**config.mk**
```make
export PLATFORM = asap7
export DESIGN_NAME = unidad_control_multiciclo
export DESIGN_NICKNAME = d
export VERILOG_FILES = /design/src/rtl/control_pkg.sv /design/src/rtl/control_salidas.sv /design/src/rtl/unidad_control_multiciclo.sv
export SDC_FILE = /design/constraint.sdc
export NUM_CORES = 1
export LEC_CHECK = 0
export ABC_AREA = 1
export BUFFER_PORTS_ARGS = -buffer_cell BUFx2_ASAP7_75t_R
export CAP_MARGIN = 40
export CELL_PAD_IN_SITES_DETAIL_PLACEMENT = 1
export CELL_PAD_IN_SITES_GLOBAL_PLACEMENT = 1
export CORE_ASPECT_RATIO = 0.9
export CORE_MARGIN = 3
export CORE_UTILIZATION = 41
export CORNER = TC
export CTS_CLUSTER_DIAMETER = 10
export DETAILED_ROUTE_END_ITERATION = 6
export PLACE_DENSITY_LB_ADDON = 0.1
export SETUP_SLACK_MARGIN = 20.0
export SYNTH_ARGS = -nofsm -noshare
export SYNTH_HDL_FRONTEND = slang
export SYNTH_HIERARCHICAL = 1
export SYNTH_MINIMUM_KEEP_SIZE = 0
export SYNTH_SLANG_ARGS = --single-unit
```
**constraint.sdc**
```tcl
# times in ps, capacitances in fF
create_clock -name clk -period 555 [get_ports clk]
set_input_delay 27.75 -clock clk [delete_from_list [all_inputs] [get_ports clk]]
set_output_delay 27.75 -clock clk [all_outputs]
set_load 3 [all_outputs]
```
**src/rtl/control_pkg.sv**
```systemverilog
// control_pkg: state codes, opcodes, mux select encodings and control bundle for the multicycle FSM
package control_pkg;
  localparam logic [3:0] S_FETCH      = 4'd0;
  localparam logic [3:0] S_DECODE     = 4'd1;
  localparam logic [3:0] S_MEMADR     = 4'd2;
  localparam logic [3:0] S_MEMREAD    = 4'd3;
  localparam logic [3:0] S_MEMWB      = 4'd4;
  localparam logic [3:0] S_EXEC_R     = 4'd5;
  localparam logic [3:0] S_EXEC_I     = 4'd6;
  localparam logic [3:0] S_EXEC_LUI   = 4'd7;
  localparam logic [3:0] S_EXEC_AUIPC = 4'd8;
  localparam logic [3:0] S_ALUWB      = 4'd9;
  localparam logic [3:0] S_TRAP       = 4'd10;
  localparam logic [6:0] OP_LW    = 7'b0000011;
  localparam logic [6:0] OP_R     = 7'b0110011;
  localparam logic [6:0] OP_I     = 7'b0010011;
  localparam logic [6:0] OP_LUI   = 7'b0110111;
  localparam logic [6:0] OP_AUIPC = 7'b0010111;
  localparam logic [1:0] ASRC_PC   = 2'b00;
  localparam logic [1:0] ASRC_OLD  = 2'b01;
  localparam logic [1:0] ASRC_REG  = 2'b10;
  localparam logic [1:0] ASRC_ZERO = 2'b11;
  localparam logic [1:0] BSRC_REG  = 2'b00;
  localparam logic [1:0] BSRC_IMM  = 2'b01;
  localparam logic [1:0] BSRC_FOUR = 2'b10;
  localparam logic [1:0] ALUOP_ADD = 2'b00;
  localparam logic [1:0] ALUOP_R   = 2'b10;
  localparam logic [1:0] ALUOP_I   = 2'b11;
  localparam logic [1:0] RES_ALUOUT = 2'b00;
  localparam logic [1:0] RES_MEM    = 2'b01;
  localparam logic [1:0] RES_ALU    = 2'b10;
  typedef struct packed {
    logic       pc_write;
    logic       ir_write;
    logic       adr_src;
    logic       mem_read;
    logic       reg_write;
    logic       imn_src;
    logic [1:0] alu_src_a;
    logic [1:0] alu_src_b;
    logic [1:0] alu_op;
    logic [1:0] result_src;
    logic       retire;
    logic       illegal;
  } ctrl_t;
  function automatic logic [3:0] decode_next(input logic [6:0] op);
    return op == OP_LW    ? S_MEMADR :
           op == OP_R     ? S_EXEC_R :
           op == OP_I     ? S_EXEC_I :
           op == OP_LUI   ? S_EXEC_LUI :
           op == OP_AUIPC ? S_EXEC_AUIPC : S_TRAP;
  endfunction
endpackage

```
**src/rtl/control_salidas.sv**
```systemverilog
// control_salidas: combinational decode of state (plus mem_ready in FETCH) into datapath controls
module control_salidas
  import control_pkg::*;
(
  input  logic [3:0] state,
  input  logic       mem_ready,
  output ctrl_t      ctrl
);
  always_comb begin
    ctrl = '0;
    case (state)
      S_FETCH: begin
        ctrl.mem_read = 1'b1;
        ctrl.adr_src = 1'b0;
        ctrl.pc_write = mem_ready;
        ctrl.ir_write = mem_ready;
        ctrl.alu_src_a = mem_ready ? ASRC_PC : 2'b00;
        ctrl.alu_src_b = mem_ready ? BSRC_FOUR : 2'b00;
        ctrl.result_src = mem_ready ? RES_ALU : 2'b00;
      end
      S_MEMADR: begin
        ctrl.alu_src_a = ASRC_REG;
        ctrl.alu_src_b = BSRC_IMM;
        ctrl.alu_op = ALUOP_ADD;
      end
      S_MEMREAD: begin
        ctrl.adr_src = 1'b1;
        ctrl.mem_read = 1'b1;
      end
      S_MEMWB: begin
        ctrl.result_src = RES_MEM;
        ctrl.reg_write = 1'b1;
        ctrl.retire = 1'b1;
      end
      S_EXEC_R: begin
        ctrl.alu_src_a = ASRC_REG;
        ctrl.alu_src_b = BSRC_REG;
        ctrl.alu_op = ALUOP_R;
      end
      S_EXEC_I: begin
        ctrl.alu_src_a = ASRC_REG;
        ctrl.alu_src_b = BSRC_IMM;
        ctrl.alu_op = ALUOP_I;
      end
      S_EXEC_LUI: begin
        ctrl.alu_src_a = ASRC_ZERO;
        ctrl.alu_src_b = BSRC_IMM;
        ctrl.imn_src = 1'b1;
      end
      S_EXEC_AUIPC: begin
        ctrl.alu_src_a = ASRC_OLD;
        ctrl.alu_src_b = BSRC_IMM;
        ctrl.imn_src = 1'b1;
      end
      S_ALUWB: begin
        ctrl.result_src = RES_ALUOUT;
        ctrl.reg_write = 1'b1;
        ctrl.retire = 1'b1;
      end
      S_TRAP: ctrl.illegal = 1'b1;
      default: ctrl = '0;
    endcase
  end
endmodule

```
**src/rtl/unidad_control_multiciclo.sv**
```systemverilog
// unidad_control_multiciclo: multicycle RV32 control FSM (fetch/decode/exec/mem/writeback, trap on bad opcode)
module unidad_control_multiciclo
  import control_pkg::*;
(
  input  logic       clk,
  input  logic       reset,
  input  logic [6:0] opcode,
  input  logic       mem_ready,
  output logic       pc_write,
  output logic       ir_write,
  output logic       adr_src,
  output logic       mem_read,
  output logic       reg_write,
  output logic       imn_src,
  output logic [1:0] alu_src_a,
  output logic [1:0] alu_src_b,
  output logic [1:0] alu_op,
  output logic [1:0] result_src,
  output logic       retire,
  output logic       illegal,
  output logic [3:0] state_dbg
);
  logic [3:0] state_q, state_d;
  ctrl_t ctrl_raw, ctrl;
  always_comb begin
    case (state_q)
      S_FETCH:      state_d = mem_ready ? S_DECODE : S_FETCH;
      S_DECODE:     state_d = decode_next(opcode);
      S_MEMADR:     state_d = S_MEMREAD;
      S_MEMREAD:    state_d = mem_ready ? S_MEMWB : S_MEMREAD;
      S_MEMWB:      state_d = S_FETCH;
      S_EXEC_R,
      S_EXEC_I,
      S_EXEC_LUI,
      S_EXEC_AUIPC: state_d = S_ALUWB;
      S_ALUWB:      state_d = S_FETCH;
      default:      state_d = S_TRAP;
    endcase
  end
  always_ff @(posedge clk) begin
    if (reset) state_q <= S_FETCH;
    else state_q <= state_d;
  end
  control_salidas u_salidas (
    .state     (state_q),
    .mem_ready (mem_ready),
    .ctrl      (ctrl_raw)
  );
  // Reset masks every output combinationally so an in-flight request drops the same cycle.
  assign ctrl       = reset ? '0 : ctrl_raw;
  assign state_dbg  = reset ? 4'd0 : state_q;
  assign pc_write   = ctrl.pc_write;
  assign ir_write   = ctrl.ir_write;
  assign adr_src    = ctrl.adr_src;
  assign mem_read   = ctrl.mem_read;
  assign reg_write  = ctrl.reg_write;
  assign imn_src    = ctrl.imn_src;
  assign alu_src_a  = ctrl.alu_src_a;
  assign alu_src_b  = ctrl.alu_src_b;
  assign alu_op     = ctrl.alu_op;
  assign result_src = ctrl.result_src;
  assign retire     = ctrl.retire;
  assign illegal    = ctrl.illegal;
endmodule

```
; After elaboration in Yosys (flattened, before gate mapping)
; Index checks and enable logic that the tools add are counted.
[word_totals]
reg_bits = 4
in_bits = 10
out_inout_bits = 20
elab_cells = 40
[op_classes]
n_eq_ne = 15
mux = 19
reduce_logical = 5
[op_table]
columns = op, n
row1 = $pmux W4 S6, 1
row2 = $mux W4, 5
row3 = $pmux W4 S5, 1
row4 = $eq A4 B3 Y1 const B, 4
row5 = $mux W16, 1
row6 = $eq A7 B5 Y1 const B, 2
row7 = $eq A7 B6 Y1 const B, 2
row8 = $eq A4 B4 Y1 const B, 3
row9 = $pmux W2 S2, 3
row10 = $eq A4 B2 Y1 const B, 2
row11 = $eq A7 B2 Y1 const B, 1
row12 = $mux W2, 3
row13 = $reduce_or A2 Y1, 3
row14 = $eq A4 B1 Y1 const B, 1
row15 = $logic_not A4 Y1, 1
row16 = $mux W1, 4
row17 = $reduce_or A4 Y1, 1
row18 = $mux W3, 1

; Depth between registers and ports, before layout
; Gate-level depths: netlist of run 1.
[logic_depth]
depth_word = 7
mapped_depth = 7
ltp_nobuf = 7

; By module
; The synthesis of run 1 kept the hierarchy.
[by_module_without_submodules]
columns = mod, instances, cells_each, area_each_um2, seq_area_each_um2
row1 = unidad_control_multiciclo, 1, 83, 8.763, 1.166
row2 = control_salidas, 1, 32, 3.587, 0.000

; Worst setup path after synthesis of run 1
; Ideal clock, no wire load.
[synth_path]
path_kind = reg2out
startpoint = register state_q[0]
endpoint = output port reg_write
arrival_ps = 201.0
t_required_ps = 527.2
setup_slack_ps = 326.2
path_stages_with_launch = 8
path_buffers = 1
cell_sequence = DFFHQNx1 -> INVx4 -> INVx4 -> NOR2x1 -> NAND2x1 -> OAI21x1 -> BUFx2 -> AND2x2
[synth_lines]
columns = element, line_no
row1 = "start, declared", unidad_control_multiciclo.sv:23  ; logic [3:0] state_q, state_d;
row2 = "start signal, assigned", unidad_control_multiciclo.sv:42  ; else state_q <= state_d;
row3 = "end, declared", unidad_control_multiciclo.sv:13  ; output logic reg_write,

==> results.py, run 1 <==
metrics = {
    "status": {
        "outcome": "finished, final reports clean",
    },
    "power": {
        "p_leak_nw": 14.7,
        "powerDensity_nw_per_um2": 8840,
        "total_power_w": 0.000134,
        "ir_drop_mv": 3.40,
    },
    "logic_synthesis": {
        "syn_inst": 115,
        "synth_cell_types": 24,
        "synth_warnings": 33,
        "synth_fa_ha_area_share_pct": 0,
        "synth_comb_area_leader": "simple AND/OR/NAND/NOR gates",
        "synth_flop_cell": "DFFHQNx1",
        "synth-simple-area-share_pct": 60.3,
        "netlist_area_um2": 12.3,
        "synth_nets": 125,
        "yosysMostFrequentCell": "AND2x2",
        "synth_xor_area_share_pct": 0,
        "synth_compound_area_share_pct": 15.6,
        "synthArstFlopShare_pct": 0,
        "syn_avg_cell_area_um2": 0.107,
        "synth_top_cell_area_share_pct": 15.6,
        "synth_area_leaders": "AND2x2 16%, DFFHQNx1 9.4%, NOR2x1 9.2%, NAND2x2 8.3%, NAND2x1 6.4%",
        "synth_largest_area_cell": "AND2x2",
        "yosysSeqAreaShare_pct": 9.45,
        "synth_commonest_cells": "22 x AND2x2, 13 x NOR2x1, 9 x NAND2x1",
        "ys_ff_latch": 4,
    },
    "timing": {
        "whs_ps": 21.7,
        "drv_slew": 0,
        "worst_pin_slew_ps": 73.1,
        "finalSetupTns_ps": 0,
        "rsz0062_at_grt": "false",
        "fin_crit_sh_pct": 50.3,
        "setup_viol_count_final": 0,
        "max_freq_ghz": 3.59,
        "final-hold-violation-count": 0,
        "fin_crit_ps": 279,
        "max_slew_margin_pct": 77.2,
        "fin_worst_skew_ps": 1.41,
    },
    "global_route": {
        "grt_pass1_vias": 947,
        "grt_pass1_wl_um": 450,
        "grt_max_degree": 18,
        "gr-total-overflow": 0,
        "grt_usage_pct": 2.68,
    },
    "clock_network": {
        "post-cts-setup-buffer-count": 0,
        "cts_resized": 0,
        "clkTransAtPathRegs_ps": 10,
        "cts_root_buf": "BUFx2",
        "cts_buffer_depth": 2,
        "cts_buffers": 3,
        "clock-sinks": 4,
        "h-tree-depth": 1,
        "clk_latency_ps": 34,
        "postCtsHoldBufs": 0,
        "cts_tree": "done",
    },
    "final_layout": {
        "drive_above_1_share_pct": 63.6,
        "largest_register_ffs": 4,
        "fin_util_pct": 54.7,
        "final_nets": 152,
        "seqCellArea_um2": 1.17,
        "multi_input_comb_area_um2": 9.37,
        "area_growth_pct": 23.1,
        "final_cells": 176,
        "fillers": 229,
        "regMostFlops": "state_q",
        "antenna_cells": 0,
        "reg_top3": "state_q: 4 flops",
    },
    "floorplan": {
        "die-area_um2": 132,
        "core_area_um2": 27.8,
        "dieHeight_um": 11.2,
        "start_util_pct": 44.4,
        "row_count": 18,
        "die_w_um": 11.8,
        "ios": 30,
    },
    "setup_path": {
        "cpMostUsedCell": "INVx4",
        "start_kind": "flop",
        "critPathCaptureType": "output pin",
        "critPathSlowestCell": "DFFHQNx1",
        "cp_data_required_time_ps": 527,
        "critical_path_buf_inv_count": 3,
        "critical-path-max-stage-delay_ps": 79,
        "worstPathMaxFanout": 4,
        "path_delay_family": "flip-flops",
        "crit_chain": "INVx4 -> INVx4 -> NOR2x1 -> NAND2x1 -> OAI21x1 -> AND2x2 -> BUFx2",
        "arrival_ps": 251,
        "crit_type": "reg2out",
    },
    "route": {
        "drc": 0,
        "vias_per_cell": 5.04,
        "firstDrtPassIters": 2,
        "drt-total-wl_um": 280,
        "drtIter0Drc": 6,
        "ant_nets": 0,
        "vias": 887,
        "wl_per_cell_um": 1.59,
    },
    "placement": {
        "gp_congestion": 0.475,
        "place_inst": 173,
        "port-buffer-count": 29,
        "dpl.hpwl_um": 266,
    },
    "worst_hold_path": {
        "hold_class": "in2reg",
    },
    "job": {
        "cap_violations": 0,
    },
}
==> where the power goes <==
group           total (W)  leakage (nW)  internal, W  switching (W)
clock network  0.00000881         0.205   0.00000543     0.00000338
registers       0.0000216         0.897    0.0000147     0.00000684
logic            0.000104          13.6    0.0000422      0.0000619
total            0.000134          14.7    0.0000624      0.0000721
==> worst paths after layout <==
kind / from / endpoint / slack, ps / depth (start not counted)
worst min register to register: state_q[1] / state_q[2] / 94 / 2
worst max register to register: state_q[1] / state_q[3] / 359 / 6
worst min-delay path: reset / state_q[1] / 22 / 2
worst max-delay path: state_q[0] / retire / 276 / 7
==> layout make-up <==
type | count | area share, %
multi-input cells | 84 | 61.6
repair buffers | 29 | 13.9
flip-flops and latches | 4 | 7.67
inverters | 20 | 8.44
clock buffers | 3 | 1.44
well taps | 36 | 6.90
==> routing by layer <==
layer  GRT usage (%)  wire [um]  up-vias
M7                 0          0        -
M6                 0          0        0
M5             0.988         15        0
M4              2.62         50       12
M3              4.67        112       35
M2              5.02        101      447
M1                 -          -      393
==> worst register-to-register path, stage delays in order (launching register included) <==
cell      delay [ps]
DFFHQNx1          78
INVx5             27
NOR2x2            17
NAND2x2           14
AOI21x1           20
NAND2x1           13
AOI21x1           12
==> per-stage QoR <==
stage | setup slack, ps | cell area, um^2
floorplan | 326 | 12.3
finish | 276 | 15.2
global placement | 314 | 15.0
global route | 266 | 15.2
CTS | 274 | 15.2
detailed placement | 314 | 15.0
==> cells by family after synthesis <==
| logic type | Yosys count |
|---|---|
| buffers and inverters | 27 |
| flip-flops | 4 |
| AND/OR/NAND/NOR | 68 |
| AO/OA/AOI/OAI | 16 |
==> placed cells by master (no fill, tap or decap), types with 4 or more instances in the layout <==
cell type  instances
BUFx2             32
AOI21x1            6
NOR2x2             5
INVx2              8
AND2x2            22
DFFHQNx1           4
OA21x2             4
NOR2x1            13
INVx1              6
NAND2x1            9
OAI21x1            4
NAND2x2            7
No activity file was read; power rests on OpenSTA's default activity.
==> run 2: changes to the inputs <==
--- a/config.mk
+++ b/config.mk
@@ -12,7 +12,7 @@
 export CELL_PAD_IN_SITES_GLOBAL_PLACEMENT = 1
 export CORE_ASPECT_RATIO = 0.9
 export CORE_MARGIN = 3
-export CORE_UTILIZATION = 41
+export CORE_UTILIZATION = 38
 export CORNER = TC
 export CTS_CLUSTER_DIAMETER = 10
 export DETAILED_ROUTE_END_ITERATION = 6
==> constraint.sdc (replaced) <==
# times in ps, capacitances in fF
create_clock -name clk -period 280 [get_ports clk]
set_input_delay 14 -clock clk [delete_from_list [all_inputs] [get_ports clk]]
set_output_delay 14 -clock clk [all_outputs]
set_load 3 [all_outputs]
==> run 2 against run 1 <==
Final cell count grew 5.7%. First-iteration DRC count shrank 100%. Worst setup slack lost 250 ps. Via count grew 3.0%. Largest power group unchanged. Design area grew 5.3%. Critical path depth is the same. Non-clock buffer count grew 8. Clock skew shrank 0.37 ps. Count of clock-buffer cells in the layout is the same. Critical path type unchanged. Total power grew 110%.
==> results.py, run 2 (synthesis results as in run 1) <==
metrics = {
    "status": {
        "outcome": "finished, final reports clean",
    },
    "global_route": {
        "grt_pass1_wl_um": 436,
        "grt_max_degree": 18,
        "grt_usage_pct": 2.45,
        "gr-total-overflow": 0,
        "grt_pass1_vias": 903,
    },
    "timing": {
        "fin_crit_ps": 251,
        "setup_viol_count_final": 0,
        "worst_pin_slew_ps": 54.2,
        "rsz0062_at_grt": "false",
        "fin_worst_skew_ps": 1.05,
        "max_freq_ghz": 3.98,
        "fin_crit_sh_pct": 89.7,
        "max_slew_margin_pct": 83.1,
        "final-hold-violation-count": 0,
        "finalSetupTns_ps": 0,
        "drv_slew": 0,
    },
    "floorplan": {
        "die_w_um": 12.0,
        "die-area_um2": 137,
        "start_util_pct": 40.5,
        "ios": 30,
        "core_area_um2": 30.5,
        "dieHeight_um": 11.4,
        "row_count": 19,
    },
    "route": {
        "drt-total-wl_um": 280,
        "drc": 0,
        "drtIter0Drc": 0,
        "vias": 914,
        "vias_per_cell": 4.91,
        "ant_nets": 0,
        "wl_per_cell_um": 1.51,
        "firstDrtPassIters": 1,
    },
    "worst_hold_path": {
        "worstHoldPathCells": 2,
        "hold_class": "in2reg",
        "holdPathEnd": "state_q[1]",
        "hp-start": "reset",
    },
    "job": {
        "cap_violations": 0,
    },
    "setup_path": {
        "reg2regPathDepth": 6,
        "start_kind": "flop",
        "cp_data_required_time_ps": 266,
        "r2r-start": "state_q[1]",
        "timing.rr.end": "state_q[0]",
        "critPathSlowestCell": "DFFHQNx1",
        "crit_type": "reg2out",
        "critPathCaptureType": "output pin",
        "crit_chain": "INVx2 -> INVx2 -> NOR2x2 -> NAND2x2 -> NAND2x2 -> AND2x2 -> BUFx2",
        "cp-startpoint": "state_q[2]",
        "arrival_ps": 237,
        "critical-path-max-stage-delay_ps": 65,
        "worstPathMaxFanout": 5,
        "ff2ff_setup_slack_ps": 82,
    },
    "final_layout": {
        "area_growth_pct": 29.6,
        "final_common_cell": "BUFx2",
        "regMostFlops": "state_q",
        "drive_above_1_share_pct": 66.9,
        "fin_util_pct": 52.5,
        "reg_top3": "state_q: 4 flops",
        "layout_common_cells": "31 x BUFx2, 22 x AND2x2, 13 x NOR2x1, 9 x NAND2x1, 9 x BUFx3",
        "largest_register_ffs": 4,
        "final_nets": 160,
        "antenna_cells": 0,
        "final_cells": 186,
        "fillers": 243,
    },
    "clock_network": {
        "postCtsHoldBufs": 0,
        "clock-sinks": 4,
        "cts_root_buf": "BUFx2",
        "h-tree-depth": 1,
        "cts_buffer_depth": 2,
        "cts_tree": "done",
        "clk_latency_ps": 34,
        "clkTransAtPathRegs_ps": 10,
        "cts_buffers": 3,
    },
    "placement": {
        "port-buffer-count": 29,
        "place_inst": 175,
        "dpl.hpwl_um": 257,
        "gp_congestion": 0.486,
    },
    "power": {
        "ir_drop_mv": 3.13,
        "powerDensity_nw_per_um2": 17800,
        "p_leak_nw": 16.1,
    },
}
## run 2: cell count changes in the layout (fill, tap and decap cells not counted), sizes merged
cell	change
BUF	+8
## run 2: worst max-delay path by stage
stage,to,slack (ps),cells past startpoint
after floorplan,reg_write,65,7
after global placement,reg_write,52,7
after detailed placement,reg_write,53,7
after CTS,alu_src_a[0],22,7
after global routing,alu_src_a[0],21,7
final,imn_src,29,7
## run 2: final cells by class
class                      count  area, um^2  area share [%]
multi-input combinational     84        9.37            58.6
inverter                      20        1.28            8.01
clock buffer                   3       0.219            1.37
timing repair buffer          37        2.83            17.7
tap                           38        1.11            6.92
sequential                     4        1.20            7.47
## run 2: worst max-delay path: cells and delay by family, from the launching register on
family,cells,cell delay [ps]
and+or+nand+nor,4,74
DFF,1,65
buffers and inverters,3,62
## run 2: timing repair
item / 4_1_cts / 5_1_grt
setup buffers: 0 / 8
setup endpoints to repair: 4 / 5
gates resized for setup: 2 / 1
pin swaps: 0 / 1
## run 2: power breakdown
part	switching, W	internal [W]	leakage [nW]	total (W)
registers	0.0000103	0.0000303	1.00	0.0000406
logic	0.000129	0.0000986	14.9	0.000228
clock network	0.00000651	0.0000108	0.205	0.0000173
total	0.000146	0.000140	16.1	0.000285
## run 2: per-stage QoR
step	power, W	hold WS (ps)	setup WS (ps)	area [um^2]
3_3_place_gp	0.000251	45.6	52.4	15.0
6_report	0.000285	9.15	28.8	16.0
3_5_place_dp	0.000252	46.2	52.6	15.0
4_1_cts	0.000271	9.12	22.1	15.3
2_1_floorplan	0.000227	35.8	65.0	12.3
5_1_grt	0.000300	8.83	20.6	16.0
## run 2: routing by layer
layer | global-route usage (%) | vias to the layer above | wire, um
M1 | - | 409 | -
M2 | 4.62 | 452 | 109
M3 | 4.25 | 38 | 119
M4 | 1.90 | 15 | 35
M5 | 1.38 | 0 | 15
M6 | 0 | 0 | 0
M7 | 0 | - | 0
==> run 3: changes to the inputs <==
--- a/config.mk
+++ b/config.mk
@@ -17,7 +17,9 @@
 export CTS_CLUSTER_DIAMETER = 10
 export DETAILED_ROUTE_END_ITERATION = 6
 export PLACE_DENSITY_LB_ADDON = 0.1
+export RECOVER_POWER = 25
 export SETUP_SLACK_MARGIN = 20.0
+export SLEW_MARGIN = 15
 export SYNTH_ARGS = -nofsm -noshare
 export SYNTH_HDL_FRONTEND = slang
 export SYNTH_HIERARCHICAL = 1
==> run 3 against run 2 <==
Worst hold slack got worse by 0.29 ps. Routed wire length unchanged. Worst setup slack got worse by 1.9 ps. Global-route usage unchanged. Maximum frequency decreased by 0.76%. Die area unchanged. Total power decreased by 1.5%. Final cell count unchanged.
==> results.py, run 3 (synthesis results as in run 1) <==
metrics = {
    "status": {
        "outcome": "finished, final reports clean",
    },
    "placement": {
        "port-buffer-count": 29,
        "gp_congestion": 0.486,
        "dpl.hpwl_um": 257,
        "placed_area_um2": 15.0,
    },
    "timing": {
        "setup_viol_count_final": 0,
        "rsz0062_at_grt": "false",
        "final-hold-violation-count": 0,
        "fin_crit_sh_pct": 90.4,
        "worst_pin_slew_ps": 62.1,
        "finalSetupTns_ps": 0,
        "drv_slew": 0,
        "whs_ps": 8.86,
        "max_freq_ghz": 3.95,
        "max_slew_margin_pct": 80.6,
        "fin_crit_ps": 253,
        "fin_worst_skew_ps": 1.04,
    },
    "setup_path": {
        "reg2regPathDepth": 6,
        "worstPathMaxFanout": 8,
        "timing.rr.end": "state_q[0]",
        "arrival_ps": 239,
        "start_kind": "flop",
        "cp-startpoint": "state_q[1]",
        "cp_data_required_time_ps": 266,
        "critPathCaptureType": "output pin",
        "r2r-start": "state_q[2]",
        "crit_type": "reg2out",
        "ff2ff_setup_slack_ps": 79,
    },
    "route": {
        "drtIter0Drc": 0,
        "drt-total-wl_um": 280,
        "m4_length_um": 35,
        "wl_per_cell_um": 1.51,
        "vias": 919,
        "ant_nets": 0,
        "m2Wirelength_um": 109,
        "vias_per_cell": 4.94,
        "drc": 0,
        "firstDrtPassIters": 1,
        "wl_m3_um": 119,
    },
    "final_layout": {
        "largest_register_ffs": 4,
        "layout_common_cells": "35 x BUFx2, 23 x AND2x2, 13 x NOR2x1, 9 x NAND2x1, 8 x INVx2",
        "final_nets": 160,
        "final_common_cell": "BUFx2",
        "antenna_cells": 0,
        "reg_top3": "state_q: 4 flops",
        "area_growth_pct": 28.6,
        "drive_above_1_share_pct": 66.2,
        "design_area_um2": 15.9,
        "regMostFlops": "state_q",
    },
    "global_route": {
        "gr-total-overflow": 0,
        "grt_max_degree": 18,
        "grt_pass1_wl_um": 436,
        "grt_pass1_vias": 903,
        "grt_usage_pct": 2.45,
    },
    "clock_network": {
        "cts_buffers": 3,
        "clock-sinks": 4,
        "h-tree-depth": 1,
        "cts_buffer_depth": 2,
        "clkTransAtPathRegs_ps": 10,
        "cts_tree": "done",
        "postCtsHoldBufs": 0,
        "clk_latency_ps": 34,
        "cts_root_buf": "BUFx2",
    },
    "floorplan": {
        "row_count": 19,
        "die_w_um": 12.0,
        "ios": 30,
        "core_area_um2": 30.5,
        "dieHeight_um": 11.4,
        "die-area_um2": 137,
        "start_util_pct": 40.5,
    },
    "power": {
        "switching_share_pct": 51.7,
        "seqPwrFrac_pct": 14.1,
        "ir_drop_mv": 3.04,
        "p_int_w": 0.000136,
        "p_leak_nw": 15.7,
        "clkPwrFrac_pct": 6.1,
        "p_switching_w": 0.000145,
        "pwr-share-comb_pct": 79.8,
        "powerDensity_nw_per_um2": 17700,
    },
    "job": {
        "cap_violations": 0,
    },
    "worst_hold_path": {
        "hold_class": "in2reg",
        "holdPathEnd": "state_q[1]",
        "worstHoldPathCells": 2,
        "hp-start": "reset",
    },
}
-- run 3: cell types whose count changed in the layout (fill, tap and decap cells not counted) --
cell	delta
BUFx2	+4
BUFx3	-4
AND2x2	+1
AND2x4	-1
DFFHQNx1	+1
DFFHQNx2	-1
-- run 3: metrics by stage --
stage	util, %	setup slack [ps]	std cells	power, W
finish	52.1	26.8	186	0.000281
global route	52.1	17.5	186	0.000295
CTS	50.2	22.1	178	0.000271
detailed placement	49.4	52.6	175	0.000252
global placement	49.4	52.4	175	0.000251
floorplan	-	65.0	115	0.000227
-- run 3: power groups by stage --
| stage | logic [W] | registers [W] | clock network, W |
|---|---|---|---|
| finish | 0.000224 | 0.0000395 | 0.0000173 |
| global route | 0.000237 | 0.0000401 | 0.0000185 |
| CTS | 0.000210 | 0.0000441 | 0.0000173 |
| detailed placement | 0.000209 | 0.0000434 | 0 |
| global placement | 0.000208 | 0.0000431 | 0 |
| floorplan | 0.000185 | 0.0000421 | 0 |
-- run 3: worst max-delay path by stage --
| stage | end | cells past startpoint | slack (ps) |
|---|---|---|---|
| floorplan | reg_write | 7 | 65 |
| global placement | reg_write | 7 | 52 |
| detailed placement | reg_write | 7 | 53 |
| CTS | alu_src_a[0] | 7 | 22 |
| global route | ir_write | 5 | 17 |
| finish | ir_write | 5 | 27 |
-- run 3: layout make-up --
class	count	area (um^2)
tap	38	1.11
timing repair buffer	37	2.77
sequential	4	1.18
inverter	20	1.28
clock buffer	3	0.219
multi-input combinational	84	9.32
fill	247	14.6
-- run 3: worst max-delay path, cell delays in order (launching register included) --
cell	delay [ps]
DFFHQNx1	74
INVx5	25
NOR2x2	23
AND3x1	36
AND2x2	22
BUFx2	22
-- run 3: what timing repair did --
action	CTS	global route
pin swaps	0	1
cloned	0	0
endpoints found under the setup margin	4	5
setup buffers	0	8
gates resized for setup	2	1
-- run 3: per-layer routing --
metal | vias to the layer above | share of wire (%) | global-route usage (%)
M1 | 409 | - | -
M4 | 15 | 13 | 1.90
M6 | 0 | 0 | 0
M2 | 457 | 39 | 4.62
M3 | 38 | 43 | 4.25
M5 | 0 | 5.4 | 1.38
M7 | - | 0 | 0
